This design was run with a modified .lib file in place of the original IHP SG13G2 PDK's. Gate delays, capacitances and power were changed (see the excerpt below), so these are not the results of the original IHP SG13G2. The PDK's .lef, .gds and wire RC files are unchanged.

[config.mk]
export PLATFORM = ihp-sg13g2
export DESIGN_NAME = adder_rr_arbiter
export DESIGN_NICKNAME = d
export VERILOG_FILES = /design/src/rtl/adder_rr_arbiter.sv
export SDC_FILE = /design/constraint.sdc
export NUM_CORES = 1
export LEC_CHECK = 0
export BUFFER_PORTS_ARGS = -buffer_cell sg13g2_buf_2
export CAP_MARGIN = 20
export CELL_PAD_IN_SITES_DETAIL_PLACEMENT = 0
export CELL_PAD_IN_SITES_GLOBAL_PLACEMENT = 2
export CORE_MARGIN = 20
export CORE_UTILIZATION = 32
export DETAILED_ROUTE_END_ITERATION = 6
export LIB_FILES = /design/modified/sg13g2_stdcell_typ_1p20V_25C.lib
export PLACE_DENSITY = 0.78
export SKIP_CTS_REPAIR_TIMING = 1
export SYNTH_ARGS = -nofsm -noshare
export SYNTH_HDL_FRONTEND = slang
export SYNTH_SLANG_ARGS = --single-unit
[constraint.sdc]
create_clock -name clock -period 3.43 [get_ports clock]
set_input_delay 0.686 -clock clock [delete_from_list [all_inputs] [get_ports clock]]
set_output_delay 0.686 -clock clock [all_outputs]
set_load 0.005 [all_outputs]
[src/rtl/adder_rr_arbiter.sv]
// adder_rr_arbiter: NUM_REQ requesters share one 2-stage registered adder.
// A round-robin arbiter grants at most one request per cycle. The result comes
// back on a broadcast response port tagged with the requester ID, two edges
// after acceptance. The pipeline never stalls.
module adder_rr_arbiter #(
    parameter int WIDTH   = 16,
    parameter int NUM_REQ = 4,
    parameter int ID_W    = 2
) (
    input  logic                     clock,
    input  logic                     reset,
    input  logic [NUM_REQ-1:0]       cfg_mask,
    input  logic [NUM_REQ-1:0]       req_valid,
    input  logic [WIDTH*NUM_REQ-1:0] req_a,
    input  logic [WIDTH*NUM_REQ-1:0] req_b,
    output logic [NUM_REQ-1:0]       req_ready,
    output logic                     rsp_valid,
    output logic [ID_W-1:0]          rsp_id,
    output logic [WIDTH-1:0]         rsp_sum,
    output logic                     rsp_carry,
    output logic                     busy
);

    // Index reached by stepping 'off' positions past 'base', wrapping at NUM_REQ.
    function automatic logic [ID_W-1:0] wrap_idx(input logic [ID_W-1:0] base, input int off);
        int s;
        s = int'(base) + off;
        if (s >= NUM_REQ) s = s - NUM_REQ;
        return ID_W'(s);
    endfunction

    // Arbiter state
    logic [ID_W-1:0]    last_grant_q, last_grant_d;

    // Stage 1: captured operands
    logic               v1_q, v1_d;
    logic [WIDTH-1:0]   a1_q, a1_d;
    logic [WIDTH-1:0]   b1_q, b1_d;
    logic [ID_W-1:0]    id1_q, id1_d;

    // Stage 2: sum, carry and owner
    logic               v2_q, v2_d;
    logic [WIDTH-1:0]   sum2_q, sum2_d;
    logic               carry2_q, carry2_d;
    logic [ID_W-1:0]    id2_q, id2_d;

    // Grant datapath
    logic [NUM_REQ-1:0] eligible;
    logic               gnt_any;
    logic [ID_W-1:0]    gnt_idx;
    logic [NUM_REQ-1:0] gnt_oh;
    logic               accept;
    logic [WIDTH-1:0]   a_sel, b_sel;
    logic [WIDTH:0]     add_res;

    assign eligible = req_valid & cfg_mask;

    // Round-robin scan: first eligible index after the last grant.
    always_comb begin
        gnt_any = 1'b0;
        gnt_idx = '0;
        for (int k = 1; k <= NUM_REQ; k++) begin
            if (!gnt_any && eligible[wrap_idx(last_grant_q, k)]) begin
                gnt_any = 1'b1;
                gnt_idx = wrap_idx(last_grant_q, k);
            end
        end
    end

    // One-hot grant. Reset holds off every handshake.
    always_comb begin
        gnt_oh = '0;
        if (gnt_any) gnt_oh = NUM_REQ'(1) << gnt_idx;
        req_ready = reset ? '0 : gnt_oh;
    end

    // A grant is always a completed handshake: it only lands on a valid requester.
    assign accept = gnt_any & ~reset;
    assign a_sel  = req_a[gnt_idx*WIDTH +: WIDTH];
    assign b_sel  = req_b[gnt_idx*WIDTH +: WIDTH];

    // Add in WIDTH+1 bits so the top bit is the carry-out (carry-in is 0).
    assign add_res = {1'b0, a1_q} + {1'b0, b1_q};

    // Next state for the pointer and both stages.
    // Payload registers only load with valid data, so the response fields
    // hold their last value while rsp_valid is low.
    always_comb begin
        last_grant_d = accept ? gnt_idx : last_grant_q;
        v1_d         = accept;
        a1_d         = accept ? a_sel   : a1_q;
        b1_d         = accept ? b_sel   : b1_q;
        id1_d        = accept ? gnt_idx : id1_q;
        v2_d         = v1_q;
        sum2_d       = v1_q ? add_res[WIDTH-1:0] : sum2_q;
        carry2_d     = v1_q ? add_res[WIDTH]     : carry2_q;
        id2_d        = v1_q ? id1_q              : id2_q;
    end

    // State registers. Synchronous reset drops in-flight work and restarts
    // the pointer so requester 0 has top priority.
    always_ff @(posedge clock) begin
        if (reset) begin
            last_grant_q <= ID_W'(NUM_REQ - 1);
            v1_q         <= 1'b0;
            a1_q         <= '0;
            b1_q         <= '0;
            id1_q        <= '0;
            v2_q         <= 1'b0;
            sum2_q       <= '0;
            carry2_q     <= 1'b0;
            id2_q        <= '0;
        end else begin
            last_grant_q <= last_grant_d;
            v1_q         <= v1_d;
            a1_q         <= a1_d;
            b1_q         <= b1_d;
            id1_q        <= id1_d;
            v2_q         <= v2_d;
            sum2_q       <= sum2_d;
            carry2_q     <= carry2_d;
            id2_q        <= id2_d;
        end
    end

    assign rsp_valid = v2_q;
    assign rsp_id    = id2_q;
    assign rsp_sum   = sum2_q;
    assign rsp_carry = carry2_q;
    assign busy      = v1_q | v2_q;

endmodule

[ihp-sg13g2_excerpts/config.mk]
# Some lines of ihp-sg13g2/config.mk
# A value set with ?= is a default, which the design's own settings replace.
export DONT_USE_CELLS += \
sg13g2_lgcp_1 \
sg13g2_sighold \
sg13g2_slgcp_1 \
sg13g2_dfrbp_2
export IO_PLACER_V ?= Metal2
export IO_PLACER_H ?= Metal3
export MIN_ROUTING_LAYER    ?= Metal2
export MAX_ROUTING_LAYER    ?= Metal5
[ihp-sg13g2_excerpts/tech.lef]
# Some lines of ihp-sg13g2/lef/sg13g2_tech.lef
LAYER Metal2
  TYPE ROUTING ;
  DIRECTION VERTICAL ;
  PITCH 0.48 ;
  WIDTH 0.20 ;
END Metal2
LAYER Metal3
  TYPE ROUTING ;
  DIRECTION HORIZONTAL ;
  PITCH 0.42 ;
  WIDTH 0.20 ;
END Metal3
LAYER Metal4
  TYPE ROUTING ;
  DIRECTION VERTICAL ;
  PITCH 0.48 ;
  WIDTH 0.20 ;
END Metal4
LAYER Metal5
  TYPE ROUTING ;
  DIRECTION HORIZONTAL ;
  PITCH 0.42 ;
  WIDTH 0.20 ;
END Metal5
# Some lines of ihp-sg13g2/lef/sg13g2_stdcell.lef
SITE CoreSite
  CLASS CORE ;
  SIZE 0.48 BY 3.78 ;
END CoreSite
[ihp-sg13g2_excerpts/setRC.tcl]
# Some lines of ihp-sg13g2/setRC.tcl
# Resistance in kohm and capacitance in pF, per um of wire. Final timing uses extracted values instead.
set_layer_rc -layer Metal2 -resistance 2.53519E-03 -capacitance 1.69121E-04
set_layer_rc -layer Metal3 -resistance 1.54329E-03 -capacitance 1.82832E-04
set_layer_rc -layer Metal4 -resistance 6.31424E-04 -capacitance 1.66454E-04
set_layer_rc -layer Metal5 -resistance 6.84051E-04 -capacitance 8.57431E-05
set_wire_rc -signal -resistance 2.07259E-03 -capacitance 1.73072E-04
set_wire_rc -clock -resistance 2.48603E-03 -capacitance 1.44812E-04
[ihp-sg13g2_excerpts/modified/cells.lib]
/* Modified .lib (not the original IHP SG13G2 values) */
/* An excerpt, not the whole library; the values are the modified ones that the flow read. It holds,
   for a selection of cell families, the type with the most instances after synthesis of the first
   run. Some cells of the worst setup path after synthesis of the first run are included. Some of
   that path's arcs have their delay table, with only the index points near the path's slews and
   loads. Of an arc's conditions, only those that set its delay on the path are kept. The other
   tables are samples, cut to their first index points. Other cells, attributes and tables are
   omitted. */
/* /design/modified/sg13g2_stdcell_typ_1p20V_25C.lib (modified) */
library (sg13g2_stdcell_typ_1p20V_25C) {
  delay_model : table_lookup;
  capacitive_load_unit (1,pf);
  leakage_power_unit : "1pW";
  time_unit : "1ns";
  voltage_unit : "1V";
  nom_voltage : 1.2;
  power_lut_template (POWER_7x7ds1) {
    variable_1 : input_transition_time;
    variable_2 : total_output_net_capacitance;
  }
  lu_table_template (TIMING_DELAY_7x7ds1) {
    variable_1 : input_net_transition;
    variable_2 : total_output_net_capacitance;
  }
  power_lut_template (passive_POWER_7x1ds1) {
    variable_1 : input_transition_time;
  }
  cell (sg13g2_a221oi_1) {
    area : 14.5152;
    pin (Y) {
      direction : "output";
      function : "!((A1*A2)+(B1*B2)+C1)";
      timing () {
        related_pin : "B1";
        timing_sense : negative_unate;
        timing_type : combinational;
        when : "(A1 * !A2 * B2 * !C1)";
        cell_rise (TIMING_DELAY_7x7ds1) {
          index_1 ("0.0186, 0.0966");
          index_2 ("0.001, 0.0234");
          values ( \
            "0.113568, 0.352516", \
            "0.145305, 0.387881" \
          );
        }
      }
    }
    pin (A1) {
      direction : "input";
      capacitance : 0.00379718;
      rise_capacitance : 0.0037648;
      fall_capacitance : 0.00382957;
    }
    pin (A2) {
      direction : "input";
      capacitance : 0.00384316;
      rise_capacitance : 0.00390497;
      fall_capacitance : 0.00378136;
    }
    pin (B1) {
      direction : "input";
      capacitance : 0.0037434;
      rise_capacitance : 0.00373275;
      fall_capacitance : 0.00375405;
    }
    pin (B2) {
      direction : "input";
      capacitance : 0.00386636;
      rise_capacitance : 0.00394912;
      fall_capacitance : 0.0037836;
    }
    pin (C1) {
      direction : "input";
      capacitance : 0.00365555;
      rise_capacitance : 0.00375471;
      fall_capacitance : 0.00355639;
    }
  }
  cell (sg13g2_a22oi_1) {
    area : 10.8486;
    cell_leakage_power : 120.813;
    pin (Y) {
      direction : "output";
      function : "!((A1*A2)+(B1*B2))";
      internal_power () {
        related_pin : "B2";
        rise_power (POWER_7x7ds1) {
          index_1 ("0.0186, 0.0966, 0.174");
          index_2 ("0.001, 0.0234");
          values ( \
            "0.00211273, 0.00231223", \
            "0.00189653, 0.00212761", \
            "0.00193931, 0.00211177" \
          );
        }
      }
    }
    pin (A1) {
      direction : "input";
      capacitance : 0.00397262;
      rise_capacitance : 0.00394313;
      fall_capacitance : 0.00400211;
    }
    pin (A2) {
      direction : "input";
      capacitance : 0.00396248;
      rise_capacitance : 0.00402824;
      fall_capacitance : 0.00389674;
    }
    pin (B1) {
      direction : "input";
      capacitance : 0.00388847;
      rise_capacitance : 0.00406406;
      fall_capacitance : 0.0037129;
    }
    pin (B2) {
      direction : "input";
      capacitance : 0.0038597;
      rise_capacitance : 0.00394085;
      fall_capacitance : 0.00377856;
    }
  }
  cell (sg13g2_and2_1) {
    area : 9.072;
    cell_leakage_power : 174.765;
    pin (X) {
      direction : "output";
      function : "(A*B)";
      timing () {
        related_pin : "A";
        timing_sense : positive_unate;
        timing_type : combinational;
        cell_rise (TIMING_DELAY_7x7ds1) {
          index_1 ("0.0186, 0.0966");
          index_2 ("0.001, 0.0234");
          values ( \
            "0.0623196, 0.126977", \
            "0.092578, 0.15815" \
          );
        }
      }
    }
    pin (A) {
      direction : "input";
      capacitance : 0.00226288;
      rise_capacitance : 0.00226449;
      fall_capacitance : 0.00226126;
    }
    pin (B) {
      direction : "input";
      capacitance : 0.00225715;
      rise_capacitance : 0.00230465;
      fall_capacitance : 0.00220964;
    }
  }
  cell (sg13g2_buf_1) {
    area : 7.2576;
    cell_leakage_power : 134.587;
    pin (X) {
      direction : "output";
      function : "A";
      timing () {
        related_pin : "A";
        timing_sense : positive_unate;
        timing_type : combinational;
        cell_rise (TIMING_DELAY_7x7ds1) {
          index_1 ("0.0186, 0.0966, 0.174, 0.3294");
          index_2 ("0.039, 0.0648, 0.108");
          values ( \
            "0.14618, 0.212353, 0.322891", \
            "0.177445, 0.243515, 0.354222", \
            "0.197196, 0.263377, 0.373936", \
            "0.226491, 0.292373, 0.402803" \
          );
        }
      }
    }
    pin (A) {
      direction : "input";
      capacitance : 0.00205968;
      rise_capacitance : 0.00208638;
      fall_capacitance : 0.00203299;
    }
  }
  cell (sg13g2_dfrbpq_1) {
    area : 48.9888;
    cell_leakage_power : 684.091;
    pin (Q) {
      direction : "output";
      function : "IQ";
      timing () {
        related_pin : "CLK";
        timing_sense : non_unate;
        timing_type : rising_edge;
        cell_rise (TIMING_DELAY_7x7ds1) {
          index_1 ("0.0186, 0.0966");
          index_2 ("0.001, 0.0234, 0.039");
          values ( \
            "0.19539, 0.276945, 0.33109", \
            "0.242354, 0.324627, 0.378918" \
          );
        }
      }
    }
    pin (CLK) {
      direction : "input";
      capacitance : 0.00310204;
      rise_capacitance : 0.00332567;
      fall_capacitance : 0.00284114;
      internal_power () {
        rise_power (passive_POWER_7x1ds1) {
          index_1 ("0.0186, 0.0966, 0.174");
          values ( \
            "0.00684902, 0.00660951, 0.00662588" \
          );
        }
      }
    }
    pin (D) {
      direction : "input";
      capacitance : 0.00158997;
      rise_capacitance : 0.00157867;
      fall_capacitance : 0.00160129;
    }
    pin (RESET_B) {
      direction : "input";
      capacitance : 0.00569706;
      rise_capacitance : 0.00570818;
      fall_capacitance : 0.00568779;
    }
    ff (IQ,IQN) {
      clear : "RESET_B'";
      clocked_on : "CLK";
      next_state : "D";
    }
  }
  cell (sg13g2_inv_1) {
    area : 5.4432;
    cell_leakage_power : 67.4134;
    pin (Y) {
      direction : "output";
      function : "!(A)";
      timing () {
        related_pin : "A";
        timing_sense : negative_unate;
        timing_type : combinational;
        cell_fall (TIMING_DELAY_7x7ds1) {
          index_1 ("0.174, 0.3294");
          index_2 ("0.001, 0.0234");
          values ( \
            "0.0690573, 0.208096", \
            "0.0876363, 0.277891" \
          );
        }
      }
    }
    pin (A) {
      direction : "input";
      capacitance : 0.00260938;
      rise_capacitance : 0.00265647;
      fall_capacitance : 0.0025623;
    }
  }
  cell (sg13g2_mux4_1) {
    area : 38.1024;
    cell_leakage_power : 474.275;
    pin (X) {
      direction : "output";
      function : "(A0*(!S0*!S1))+(A1*(S0*!S1))+(A2*(!S0*S1))+(A3*(S0*S1))";
      timing () {
        related_pin : "A0";
        timing_sense : positive_unate;
        timing_type : combinational;
        cell_rise (TIMING_DELAY_7x7ds1) {
          index_1 ("0.0186, 0.0966");
          index_2 ("0.001, 0.0234");
          values ( \
            "0.160867, 0.254095", \
            "0.199422, 0.292808" \
          );
        }
      }
      internal_power () {
        related_pin : "S1";
        rise_power (POWER_7x7ds1) {
          index_1 ("0.0186, 0.0966, 0.174");
          index_2 ("0.001, 0.0234, 0.039");
          values ( \
            "0.00513116, 0.00533761, 0.00536915", \
            "0.00533361, 0.00558367, 0.00560009", \
            "0.00552126, 0.00571038, 0.00576006" \
          );
        }
      }
    }
    pin (A0) {
      direction : "input";
      capacitance : 0.00283805;
      rise_capacitance : 0.0028824;
      fall_capacitance : 0.0027937;
    }
    pin (A1) {
      direction : "input";
      capacitance : 0.00281493;
      rise_capacitance : 0.00285656;
      fall_capacitance : 0.00277332;
    }
    pin (A2) {
      direction : "input";
      capacitance : 0.00283667;
      rise_capacitance : 0.00287926;
      fall_capacitance : 0.00279409;
    }
    pin (A3) {
      direction : "input";
      capacitance : 0.00289967;
      rise_capacitance : 0.00294106;
      fall_capacitance : 0.00285826;
    }
    pin (S0) {
      direction : "input";
      capacitance : 0.00841376;
      rise_capacitance : 0.0100273;
      fall_capacitance : 0.00680024;
    }
    pin (S1) {
      direction : "input";
      capacitance : 0.00511841;
      rise_capacitance : 0.00517477;
      fall_capacitance : 0.00506206;
    }
  }
  cell (sg13g2_nand2_1) {
    area : 7.2576;
    cell_leakage_power : 92.62;
    pin (Y) {
      direction : "output";
      function : "!(A*B)";
      timing () {
        related_pin : "B";
        timing_sense : negative_unate;
        timing_type : combinational;
        cell_rise (TIMING_DELAY_7x7ds1) {
          index_1 ("0.0186, 0.0966");
          index_2 ("0.001, 0.0234, 0.039");
          values ( \
            "0.0436905, 0.148891, 0.220334", \
            "0.0861904, 0.22023, 0.293721" \
          );
        }
      }
    }
    pin (A) {
      direction : "input";
      capacitance : 0.00320338;
      rise_capacitance : 0.00324968;
      fall_capacitance : 0.00315708;
    }
    pin (B) {
      direction : "input";
      capacitance : 0.00330571;
      rise_capacitance : 0.00343659;
      fall_capacitance : 0.00317482;
    }
  }
  cell (sg13g2_nor2_1) {
    area : 7.2576;
    cell_leakage_power : 66.3388;
    pin (Y) {
      direction : "output";
      function : "!(A+B)";
      timing () {
        related_pin : "A";
        timing_sense : negative_unate;
        timing_type : combinational;
        cell_fall (TIMING_DELAY_7x7ds1) {
          index_1 ("0.0966, 0.174, 0.3294");
          index_2 ("0.001, 0.0234");
          values ( \
            "0.0745832, 0.178708", \
            "0.0964437, 0.230035", \
            "0.125702, 0.307472" \
          );
        }
      }
    }
    pin (A) {
      direction : "input";
      capacitance : 0.00279743;
      rise_capacitance : 0.00277121;
      fall_capacitance : 0.00282365;
    }
    pin (B) {
      direction : "input";
      capacitance : 0.00268554;
      rise_capacitance : 0.00275335;
      fall_capacitance : 0.00261771;
    }
  }
  cell (sg13g2_o21ai_1) {
    area : 9.072;
    cell_leakage_power : 107.644;
    pin (Y) {
      direction : "output";
      function : "!((A1+A2)*B1)";
      timing () {
        related_pin : "A1";
        timing_sense : negative_unate;
        timing_type : combinational;
        cell_rise (TIMING_DELAY_7x7ds1) {
          index_1 ("0.0186, 0.0966, 0.174");
          index_2 ("0.001, 0.0234");
          values ( \
            "0.0795414, 0.266116", \
            "0.113464, 0.304678", \
            "0.135522, 0.33768" \
          );
        }
      }
    }
    pin (A1) {
      direction : "input";
      capacitance : 0.00350641;
      rise_capacitance : 0.00360275;
      fall_capacitance : 0.00341008;
    }
    pin (A2) {
      direction : "input";
      capacitance : 0.00347422;
      rise_capacitance : 0.00366864;
      fall_capacitance : 0.00327981;
    }
    pin (B1) {
      direction : "input";
      capacitance : 0.00333802;
      rise_capacitance : 0.0034316;
      fall_capacitance : 0.00324443;
    }
  }
  cell (sg13g2_or2_1) {
    area : 9.072;
    cell_leakage_power : 102.257;
    pin (X) {
      direction : "output";
      function : "(A+B)";
      timing () {
        related_pin : "A";
        timing_sense : positive_unate;
        timing_type : combinational;
        cell_fall (TIMING_DELAY_7x7ds1) {
          index_1 ("0.0186, 0.0966, 0.174");
          index_2 ("0.001, 0.0234, 0.039");
          values ( \
            "0.161347, 0.273834, 0.336523", \
            "0.212433, 0.326351, 0.389095", \
            "0.248115, 0.364962, 0.428188" \
          );
        }
      }
    }
    pin (A) {
      direction : "input";
      capacitance : 0.00301187;
      rise_capacitance : 0.00300035;
      fall_capacitance : 0.00302339;
    }
    pin (B) {
      direction : "input";
      capacitance : 0.00280249;
      rise_capacitance : 0.00286573;
      fall_capacitance : 0.00273923;
    }
  }
  cell (sg13g2_tiehi) {
    area : 7.2576;
    cell_leakage_power : 41.8076;
    pin (L_HI) {
      direction : "output";
      function : "1";
    }
  }
  cell (sg13g2_xnor2_1) {
    area : 14.5152;
    cell_leakage_power : 194.767;
    pin (Y) {
      direction : "output";
      function : "!(A^B)";
      timing () {
        related_pin : "A";
        timing_sense : non_unate;
        timing_type : combinational;
        cell_rise (TIMING_DELAY_7x7ds1) {
          index_1 ("0.0186, 0.0966");
          index_2 ("0.001, 0.0234, 0.039");
          values ( \
            "0.0924734, 0.316906, 0.46979", \
            "0.139294, 0.371591, 0.525094" \
          );
        }
      }
    }
    pin (A) {
      direction : "input";
      capacitance : 0.00612775;
      rise_capacitance : 0.00616393;
      fall_capacitance : 0.00609157;
    }
    pin (B) {
      direction : "input";
      capacitance : 0.00554626;
      rise_capacitance : 0.00556947;
      fall_capacitance : 0.00552304;
    }
  }
}
# results with the modified .lib
# The excerpt's cells in the synthesized netlist of the first run
# cell_type n total_area_um2
set synth_cells_by_type {}
lappend synth_cells_by_type {dfrbpq_1 57 2792.4}
lappend synth_cells_by_type {inv_1 41 223.2}
lappend synth_cells_by_type {a22oi_1 38 412.2}
lappend synth_cells_by_type {mux4_1 32 1219.3}
lappend synth_cells_by_type {nand2_1 31 225.0}
lappend synth_cells_by_type {nor2_1 29 210.5}
lappend synth_cells_by_type {buf_1 28 203.2}
lappend synth_cells_by_type {o21ai_1 26 235.9}
lappend synth_cells_by_type {xnor2_1 19 275.8}
lappend synth_cells_by_type {and2_1 7 63.5}
lappend synth_cells_by_type {or2_1 6 54.4}
lappend synth_cells_by_type {a221oi_1 4 58.1}
lappend synth_cells_by_type {tiehi 1 7.3}
lappend synth_cells_by_type {{other types (21)} 99 1108.6}
lappend synth_cells_by_type {{all cells} 418 7089.2}

# Slew, load and delay along the worst setup path after synthesis of the first run
# No wires, ideal clock.
dict set report synth_launch {
  path_type {input to output}
  port_arrival_ns 0.6860
}
# cell_type arc edge_in_out input_transition_ns fanout load_pF arc_delay_ns out_arrival_ns
set synth_path_arcs {}
lappend synth_path_arcs {nand2_1 B->Y fall->rise 0.0000 6 0.0181 0.1088 0.7948}
lappend synth_path_arcs {nor2_1 A->Y rise->fall 0.1377 2 0.0068 0.1172 0.9120}
lappend synth_path_arcs {or2_1 A->X fall->fall 0.0782 1 0.0038 0.2143 1.1264}
lappend synth_path_arcs {a221oi_1 B1->Y fall->rise 0.0537 1 0.0021 0.1395 1.2659}
lappend synth_path_arcs {buf_1 A->X rise->rise 0.1235 10 0.0771 0.2820 1.5479}
lappend synth_path_arcs {buf_1 A->X rise->rise 0.2950 10 0.0654 0.2875 1.8354}
lappend synth_path_arcs {inv_1 A->Y rise->fall 0.2521 2 0.0056 0.1120 1.9473}
lappend synth_path_arcs {nor4_1 B->Y fall->rise 0.0840 1 0.0050 0.2607 2.2080}
dict set report synth_path_end {
  t_arrival_ns 2.2080
  t_required_ns 2.7440
  setup_slack_ns 0.5360
}

# results with the modified .lib
==> impl_metrics.toml, run 1 <==
[sta]
relSlewSlack = 0.800
clock.fmax_ghz = 0.352
finalHoldViolCount = 0
drv_fanout = 1
rsz0062_at_grt = "no"
period_share = 0.829
finalSetupViolCount = 0
tightest_slew_ps = 502
fin_setup_tns_ps = 0
fin_skew_ps = 8.19
period_needed_ps = 2840
drv_slew = 0

[routing]
antenna_left = 0
first_pass_iters = 4
vias_per_cell = 5.40
vias = 3481
wl_metal3_um = 8740
routed_wl_um = 17600
drtIter0Drc = 106
metal2Wirelength_um = 8780
drcViolationCount = 0
wl_metal4_um = 120
wire_per_inst_um = 27.4

[setup_path]
cp-start-kind = "input pin"
endpoint = "req_ready[0]"
crit_buf_inv = 3
cp_data_required_time_ps = 2740
critPathMaxFanout = 6
crit_family = "simple AND/OR/NAND/NOR gates"
r2r-start = "b1_q[1]"
reg2reg_slack_ps = 910
worstSetupEndpointType = "output port"
critPathKind = "in -> out"
critPathLaunch = "cfg_mask[1]"
rr_endpoint = "rsp_sum[15]"
worst-r2r-cell-count = 8
cp_cell_sequence = "buf_2, nand2_1, nor2_1, or2_1, a221oi_1, inv_1, nor4_1, buf_2"
cp_slowest_cell = "a221oi_1"
slowest_delay_ps = 370
arrival_ps = 2160
cp_common_cell = "buf_2"
cp.depth = 8

[synth]
synthTopCellsByArea = "dfrbpq_1, mux4_1, a22oi_1"
synthesis.instances = 418
synth_cell_types = 34
synth_top_area_cell = "dfrbpq_1"
yosysSeqAreaShare = 0.394
avgSynthCellArea_um2 = 17.0
syn_area_um2 = 7090
yosysWarnings = 1
ys.flop_type = "dfrbpq_1"
ys_seq_elements = 57
yosysTopAreaCellShare = 0.394

[placement]
gp_congestion = 0.622
dp_hpwl_um = 15100
placed_cells = 621
port_buffers = 162

[global_route]
antenna_found_initial = 0
grt_pass1_vias = 3888
grt_pass1_wl_um = 26400
grt-ovfl-total = 0
grt_max_degree = 17
grtUsageTotal = 0.0665

[final_layout]
syn_to_final_growth_pct = 35.2
fin_cells = 645
nets = 778
nFillCells = 1323
final_common_cell = "buf_2"
diodes = 0
drive_gt1_frac = 0.304
layout_common_cells = "buf_2, dfrbpq_1, tiehi, inv_1, a22oi_1"

[floorplanning]
die_w_um = 189
core_area_um2 = 21300
fp.dieH_um = 189
n_tap_cell = 0
rows = 38
start_util = 0.333
die-area_um2 = 35700
io_pins = 163

[cts]
cts_tree = "built"
path_clk_slew_ps = 20
cts_inserted_buffers = 17
cts-root-buf = "buf_8"
htreeDepth = 4
worstSkewPairLatency_ps = 250
cts_num_sinks = 57
clk_path_buf_depth = 2

[power]
power_density_nw_per_um2 = 189
peakVddDrop_uv = 2300
power.total_mw = 1.81
p_leak_nw = 625

[job]
drv_cap = 0

[outcome]
outcome = "finished, violations left"
violations = "fanout limit"

[min_path]
hold_path_class = "reg -> reg"
hold_start = "id1_q[1]"
## per-layer routing
layer,track usage,vias up,part of all wire
Metal4,0,0,0.0068
Metal1,-,1925,-
Metal5,0,-,0
Metal2,0.148,1532,0.50
Metal3,0.121,24,0.50
## synth_stat cells (4+ instances only)
| cell type | n |
|---|---|
| dfrbpq_1 | 57 |
| inv_1 | 41 |
| a22oi_1 | 38 |
| mux4_1 | 32 |
| nand2_1 | 31 |
| nor2_1 | 29 |
| buf_1 | 28 |
| o21ai_1 | 26 |
| a21oi_1 | 19 |
| xnor2_1 | 19 |
| nor3_1 | 15 |
| nor2b_1 | 12 |
| buf_2 | 8 |
| and2_1 | 7 |
| nand3_1 | 7 |
| xor2_1 | 7 |
| buf_8 | 6 |
| or2_1 | 6 |
| a221oi_1 | 4 |
## area by class of cell
class	count	area, um^2	area share
Multi-Input combinational cell	273	3610	0.376
Sequential cell	57	2790	0.291
Timing Repair Buffer	191	1690	0.176
Clock buffer	24	851	0.0888
Tie cell	57	414	0.0431
Inverter	43	238	0.0248
## power by group
group | internal (mW) | switching (mW)
registers | 0.615 | 0.0539
logic | 0.174 | 0.183
clock network | 0.521 | 0.259
## cells by family after synthesis
kind of cell    synth area share
buf+inv                   0.0965
flops                      0.394
other cells              0.00102
xor+xnor                  0.0532
mux                        0.180
simple gates               0.146
compound gates             0.129
## worst reg2reg max path, stage by stage (launching register included)
cell and delay (ps):
dfrbpq_1 270, or2_2 220, a221oi_1 120, or2_1 270, a221oi_1 460, or2_1 330, a221oi_1 180, or4_1 410
nand3_1 90
## worst min-delay path by stage
| stage | endpoint | cells after the start |
|---|---|---|
| floorplan | rsp_id[0] | 2 |
| detailed placement | rsp_sum[14] | 2 |
| finish | id1_q[1] | 2 |
| CTS | rsp_sum[14] | 2 |
| global placement | rsp_sum[14] | 2 |
| global route | rsp_sum[14] | 2 |
## sequential cells by signal, indices dropped and copies added, names as in the netlist
name and flops:
a1_q 16, b1_q 16, rsp_sum 16, id1_q 2
last_grant_q 2, rsp_id 2, rsp_carry 1, rsp_valid 1
v1_q 1
## per-stage QoR
step,hold slack [ps],setup WS [ps],util,area (um^2)
6_report,407,587,0.450,9590
3_3_place_gp,398,566,0.410,8740
2_1_floorplan,378,536,-,7500
5_1_grt,431,379,0.450,9590
3_5_place_dp,399,472,0.410,8740
4_1_cts,408,571,0.450,9590
(Power assumes the default switching activity.)
==> inputs of run 2 (changes only) <==
--- a/config.mk
+++ b/config.mk
@@ -5,15 +5,16 @@
 export SDC_FILE = /design/constraint.sdc
 export NUM_CORES = 1
 export LEC_CHECK = 0
+export ABC_AREA = 1
 export BUFFER_PORTS_ARGS = -buffer_cell sg13g2_buf_2
 export CAP_MARGIN = 20
 export CELL_PAD_IN_SITES_DETAIL_PLACEMENT = 0
 export CELL_PAD_IN_SITES_GLOBAL_PLACEMENT = 2
 export CORE_MARGIN = 20
-export CORE_UTILIZATION = 32
+export CORE_UTILIZATION = 30
 export DETAILED_ROUTE_END_ITERATION = 6
 export LIB_FILES = /design/modified/sg13g2_stdcell_typ_1p20V_25C.lib
-export PLACE_DENSITY = 0.78
+export PLACE_DENSITY = 0.79
 export SKIP_CTS_REPAIR_TIMING = 1
 export SYNTH_ARGS = -nofsm -noshare
 export SYNTH_HDL_FRONTEND = slang
==> constraint.sdc (replaced) <==
create_clock -name clock -period 3 [get_ports clock]
set_input_delay 0.6 -clock clock [delete_from_list [all_inputs] [get_ports clock]]
set_output_delay 0.6 -clock clock [all_outputs]
set_load 0.005 [all_outputs]
# results with the modified .lib
==> run 2 against run 1 <==
The run still ends with fanout limit unresolved; clock power up 15%; power grew 76%; worst hold slack worse by 12 ps; first-iteration DRC count increased by 43%; clock skew down 0.88 ps; wire length increased by 4.6%; critical path depth grew 5; sequential power up 39%; largest power group is now combinational logic.
==> impl_metrics.toml, run 2 <==
[setup_path]
arrival_ps = 2210
worstSetupEndpointType = "output port"
critPathMaxFanout = 4
cp_data_required_time_ps = 2400
cp-start-kind = "input pin"
critPathLaunch = "cfg_mask[0]"
critPathKind = "in -> out"
r2r-start = "last_grant_q[0]"

[synth]
yosysWarnings = 1
synth_comb_area_leader = "compound AO/OA/AOI/OAI gates"
synth_xor_area_frac = 0.0290
yosys.area_share.simple = 0.131
avgSynthCellArea_um2 = 14.6
synth_top_area_cell = "dfrbpq_1"
synth_most_common_cell = "a22oi_1"
ys_seq_elements = 57
ys_top_cells_by_count = "a22oi_1, a21oi_1, dfrbpq_1"
muxShareOfSynthArea = 0
syn_area_um2 = 6510
yosysTopAreaCellShare = 0.429
ys.flop_type = "dfrbpq_1"
yosysSeqAreaShare = 0.429
synth_compound_gate_area_share = 0.319
synthTopCellsByArea = "dfrbpq_1, a22oi_1, a21oi_1"
synth_cell_types = 30
synthesis.instances = 446

[cts]
cts_tree = "built"
path_clk_slew_ps = 20
htreeDepth = 4
cts_inserted_buffers = 17
clk_path_buf_depth = 2
worstSkewPairLatency_ps = 250
cts-root-buf = "buf_8"
cts_num_sinks = 57

[sta]
drv_slew = 0
rsz0062_at_grt = "yes"
period_share = 0.936
period_needed_ps = 2810
fin_setup_tns_ps = 0
finalSetupViolCount = 0
fin_skew_ps = 7.31
finalHoldViolCount = 0
relSlewSlack = 0.867
clock.fmax_ghz = 0.356
tightest_slew_ps = 334
drv_fanout = 1

[job]
drv_cap = 0

[power]
switching_share = 0.411
power_density_nw_per_um2 = 341
p_sw_mw = 1.30
peakVddDrop_uv = 4510
clockPowerShare = 0.283
power.total_mw = 3.17
p_leak_nw = 623
seq_power_share = 0.294
internal_power_mw = 1.87
power_frac_comb = 0.423

[final_layout]
nFillCells = 1348
syn_to_final_growth_pct = 43.1
seqCellArea_um2 = 2790
final_common_cell = "buf_2"
nets = 841
final_util = 0.442
layout_common_cells = "buf_2, a22oi_1, a21oi_1, dfrbpq_1, tiehi"
diodes = 0
drive_gt1_frac = 0.308
multi_input_area_um2 = 3130

[outcome]
outcome = "finished, violations left"
violations = "fanout limit"

[floorplanning]
io_pins = 163
die_w_um = 187
n_tap_cell = 0
rows = 38
fp.dieH_um = 187
core_area_um2 = 21100
die-area_um2 = 35100
start_util = 0.308

[routing]
drcViolationCount = 0
vias_per_cell = 5.42
vias = 3840
wire_per_inst_um = 26.1
routed_wl_um = 18500
drtIter0Drc = 152
antenna_left = 0
first_pass_iters = 4

[global_route]
grt_pass1_vias = 4218
grt_max_degree = 17
grt-ovfl-total = 0
grt_pass1_wl_um = 28400
grtUsageTotal = 0.0715
antenna_found_initial = 0

[placement]
port_buffers = 162
dp_hpwl_um = 15700
gp_congestion = 0.642

[min_path]
hold_path_class = "reg -> reg"
hold_start = "a1_q[4]"
[run 2: cell types whose count changed in the layout (fill, tap and decap cells not counted), moves of 5 or more]
cell,before,now
nor3_1,15,4
or2_1,6,1
nor2b_1,12,3
and2_1,7,12
buf_1,26,40
a22oi_1,38,68
nand3_1,7,1
a21oi_2,0,6
a21o_1,3,34
a21oi_1,19,59
mux4_1,32,0
nand2_1,31,12
nor2_1,29,49
xnor2_1,19,10
[run 2: final timing paths]
path / cells after the start / to / slack (ps)
setup / recovery: 13 / req_ready[0] / 190
hold / removal: 1 / a1_q[4] / 390
setup reg to reg: 15 / a1_q[8] / 380
hold reg to reg: 1 / a1_q[4] / 390
[run 2: power groups by stage]
stage / sequential [mW] / clock [mW] / combinational (mW)
floorplan: 0.895 / 0 / 0.970
global placement: 0.938 / 0 / 1.32
detailed placement: 0.942 / 0 / 1.34
CTS: 0.937 / 0.919 / 1.34
global route: 0.957 / 0.955 / 1.52
finish: 0.932 / 0.899 / 1.34
[run 2: layer usage]
layer,share of wire,up-vias,wire length [um],global-route usage
Metal1,-,2073,-,-
Metal2,0.46,1725,8480,0.150
Metal3,0.53,42,9800,0.136
Metal4,0.0091,0,168,0.000506
Metal5,0,-,0,0
[run 2: logic make-up after synthesis]
group	Yosys count
xor gates and xnor gates	13
other	1
DFF	57
buffers and inverters	76
and+or+nand+nor	101
AOI/OAI and AO/OA	198
[run 2: worst max-delay path, cell delays in order]
cell,delay (ps)
buf_2,50
and2_1,80
and2_1,70
a21oi_1,100
inv_1,120
nor2_2,110
inv_1,110
nand2_1,150
nor3_2,80
a221oi_1,240
nand2_2,180
nor2_1,190
buf_2,120
[run 2: final cells by class]
| cell class | instances | area share |
|---|---|---|
| Tie cell | 57 | 0.0444 |
| Timing Repair Buffer | 210 | 0.199 |
| Inverter | 48 | 0.0300 |
| Clock buffer | 24 | 0.0914 |
| Sequential cell | 57 | 0.300 |
| Multi-Input combinational cell | 312 | 0.336 |
[run 2: metrics by stage]
step,hold slack [ps],cell area (um^2),instances,setup WS [ps]
finish,394,9320,708,193
detailed placement,391,8450,683,105
global route,413,9320,708,-2.13
floorplan,355,6910,502,577
CTS,399,9300,707,178
global placement,391,8450,683,209
==> inputs of run 3 (changes only) <==
--- a/config.mk
+++ b/config.mk
@@ -13,9 +13,9 @@
 export CORE_MARGIN = 20
 export CORE_UTILIZATION = 30
 export DETAILED_ROUTE_END_ITERATION = 6
+export GPL_ROUTABILITY_DRIVEN = 0
 export LIB_FILES = /design/modified/sg13g2_stdcell_typ_1p20V_25C.lib
-export PLACE_DENSITY = 0.79
-export SKIP_CTS_REPAIR_TIMING = 1
+export PLACE_DENSITY = 0.85
 export SYNTH_ARGS = -nofsm -noshare
 export SYNTH_HDL_FRONTEND = slang
 export SYNTH_SLANG_ARGS = --single-unit
# results with the modified .lib
==> run 3 against run 2 <==
The flow still finishes with violations (fanout limit); worst hold slack improved by 5.3 ps; highest routed layer unchanged; combinational power about the same; die area unchanged; register-to-register slack improved by 40 ps; clock power decreased by 1%; worst setup slack improved by 33 ps; via count increased by 0.42%; largest cell class unchanged; global-route usage decreased by 0.12 points; first-iteration DRC count increased by 57%.
==> impl_metrics.toml, run 3 (same netlist as run 2, synthesis figures left out) <==
[outcome]
outcome = "finished, violations left"
violations = "fanout limit"

[cts]
cts_num_sinks = 57
path_clk_slew_ps = 20
cts_inserted_buffers = 17
clk_path_buf_depth = 2
htreeDepth = 4
cts-root-buf = "buf_8"
worstSkewPairLatency_ps = 250
cts_tree = "built"

[setup_path]
arrival_ps = 2170
cp_data_required_time_ps = 2400
critPathMaxFanout = 6
worstSetupEndpointType = "output port"
cp-start-kind = "input pin"
worst-r2r-cell-count = 15
critPathKind = "in -> out"

[power]
peakVddDrop_uv = 9290
switching_share = 0.409
p_sw_mw = 1.28
seq_power_share = 0.296
internal_power_mw = 1.86
power_density_nw_per_um2 = 339
power.total_mw = 3.14
clockPowerShare = 0.283
p_leak_nw = 626
power_frac_comb = 0.421

[routing]
routed_wl_um = 18300
drcViolationCount = 0
wire_per_inst_um = 26.0
vias = 3856
vias_per_cell = 5.47
antenna_left = 0
first_pass_iters = 4
drtIter0Drc = 238

[sta]
finalHoldViolCount = 0
period_share = 0.925
period_needed_ps = 2770
finalSetupViolCount = 0
clock.fmax_ghz = 0.360
layout_setup_ws_ps = 226
relSlewSlack = 0.880
fin_skew_ps = 3.93
tightest_slew_ps = 302
drv_fanout = 1
rsz0062_at_grt = "no"
drv_slew = 0

[floorplanning]
n_tap_cell = 0
rows = 38
die-area_um2 = 35100
fp.dieH_um = 187
core_area_um2 = 21100
io_pins = 163
start_util = 0.308
die_w_um = 187

[final_layout]
drive_gt1_frac = 0.311
nFillCells = 1334
final_common_cell = "buf_2"
seqCellArea_um2 = 2790
nets = 838
fin_cells = 705
multi_input_area_um2 = 3120
syn_to_final_growth_pct = 42.5
diodes = 0
layout_common_cells = "buf_2, a22oi_1, a21oi_1, tiehi, dfrbpq_1"
final_area_um2 = 9280

[global_route]
grtUsageTotal = 0.0703
grt_max_degree = 17
grt_pass1_vias = 4174
grt-ovfl-total = 0
antenna_found_initial = 0
grt_pass1_wl_um = 27800

[min_path]
whs_path_depth = 1
hold_path_class = "reg -> reg"

[placement]
placed_cells = 679
pre_cts_slack_ps = -222
dp_hpwl_um = 15600
placed_area_um2 = 8410
port_buffers = 162

[job]
drv_cap = 0
run 3: changes by cell type in the layout (fill, tap and decap cells not counted), sizes merged:
| cell | previous run | this run |
|---|---|---|
| buf | 234 | 231 |
run 3: critical path, cell delays in order:
cell      delay, ps
buf_2            50
inv_1            40
nor2_1          120
a21oi_1         130
inv_1           100
nor2_2           80
inv_1           100
nand2_1         160
nor3_1          180
a221oi_1         90
buf_2           110
buf_1           120
nor3_1          190
buf_2           120
run 3: path summary, 6_finish.rpt:
| path | startpoint | end | slack (ps) |
|---|---|---|---|
| setup / recovery | req_valid[1] | req_ready[3] | 230 |
| hold / removal | a1_q[8] | a1_q[8] | 400 |
| setup reg to reg | last_grant_q[0] | b1_q[12] | 420 |
| hold reg to reg | a1_q[8] | a1_q[8] | 400 |
run 3: power by group through the flow:
stage | clock [mW] | sequential [mW] | combinational (mW)
2_1_floorplan | 0 | 0.895 | 0.970
3_3_place_gp | 0 | 0.935 | 1.27
3_5_place_dp | 0 | 0.941 | 1.31
4_1_cts | 0.909 | 0.936 | 1.33
5_1_grt | 0.942 | 0.954 | 1.49
6_report | 0.890 | 0.930 | 1.32
run 3: layer usage:
metal   GRT usage  up-vias  wire [um]
Metal1          -     2064          -
Metal2      0.155     1740       8800
Metal3      0.128       52       9260
Metal4          0        0        267
Metal5          0        -          0
run 3: repair_timing:
action	4_1_cts	5_1_grt
hold buffers	0	0
endpoints found under the setup margin	2	3
resized for setup	0	1
setup buffers	2	0
run 3: per-stage QoR:
stage                     utilization  hold slack [ps]  TNS, ps
final                           0.440              400        0
after CTS                       0.440              404        0
after global placement          0.398              388     -748
after floorplan                     -              355        0
after detailed placement        0.398              394    -4520
after global routing            0.440              416        0
run 3: final cells by class:
cell class                      count  area share
Inverter                           48      0.0301
Sequential cell                    57       0.301
Tie cell                           57      0.0446
Multi-Input combinational cell    312       0.336
Timing Repair Buffer              207       0.196
Clock buffer                       24      0.0917
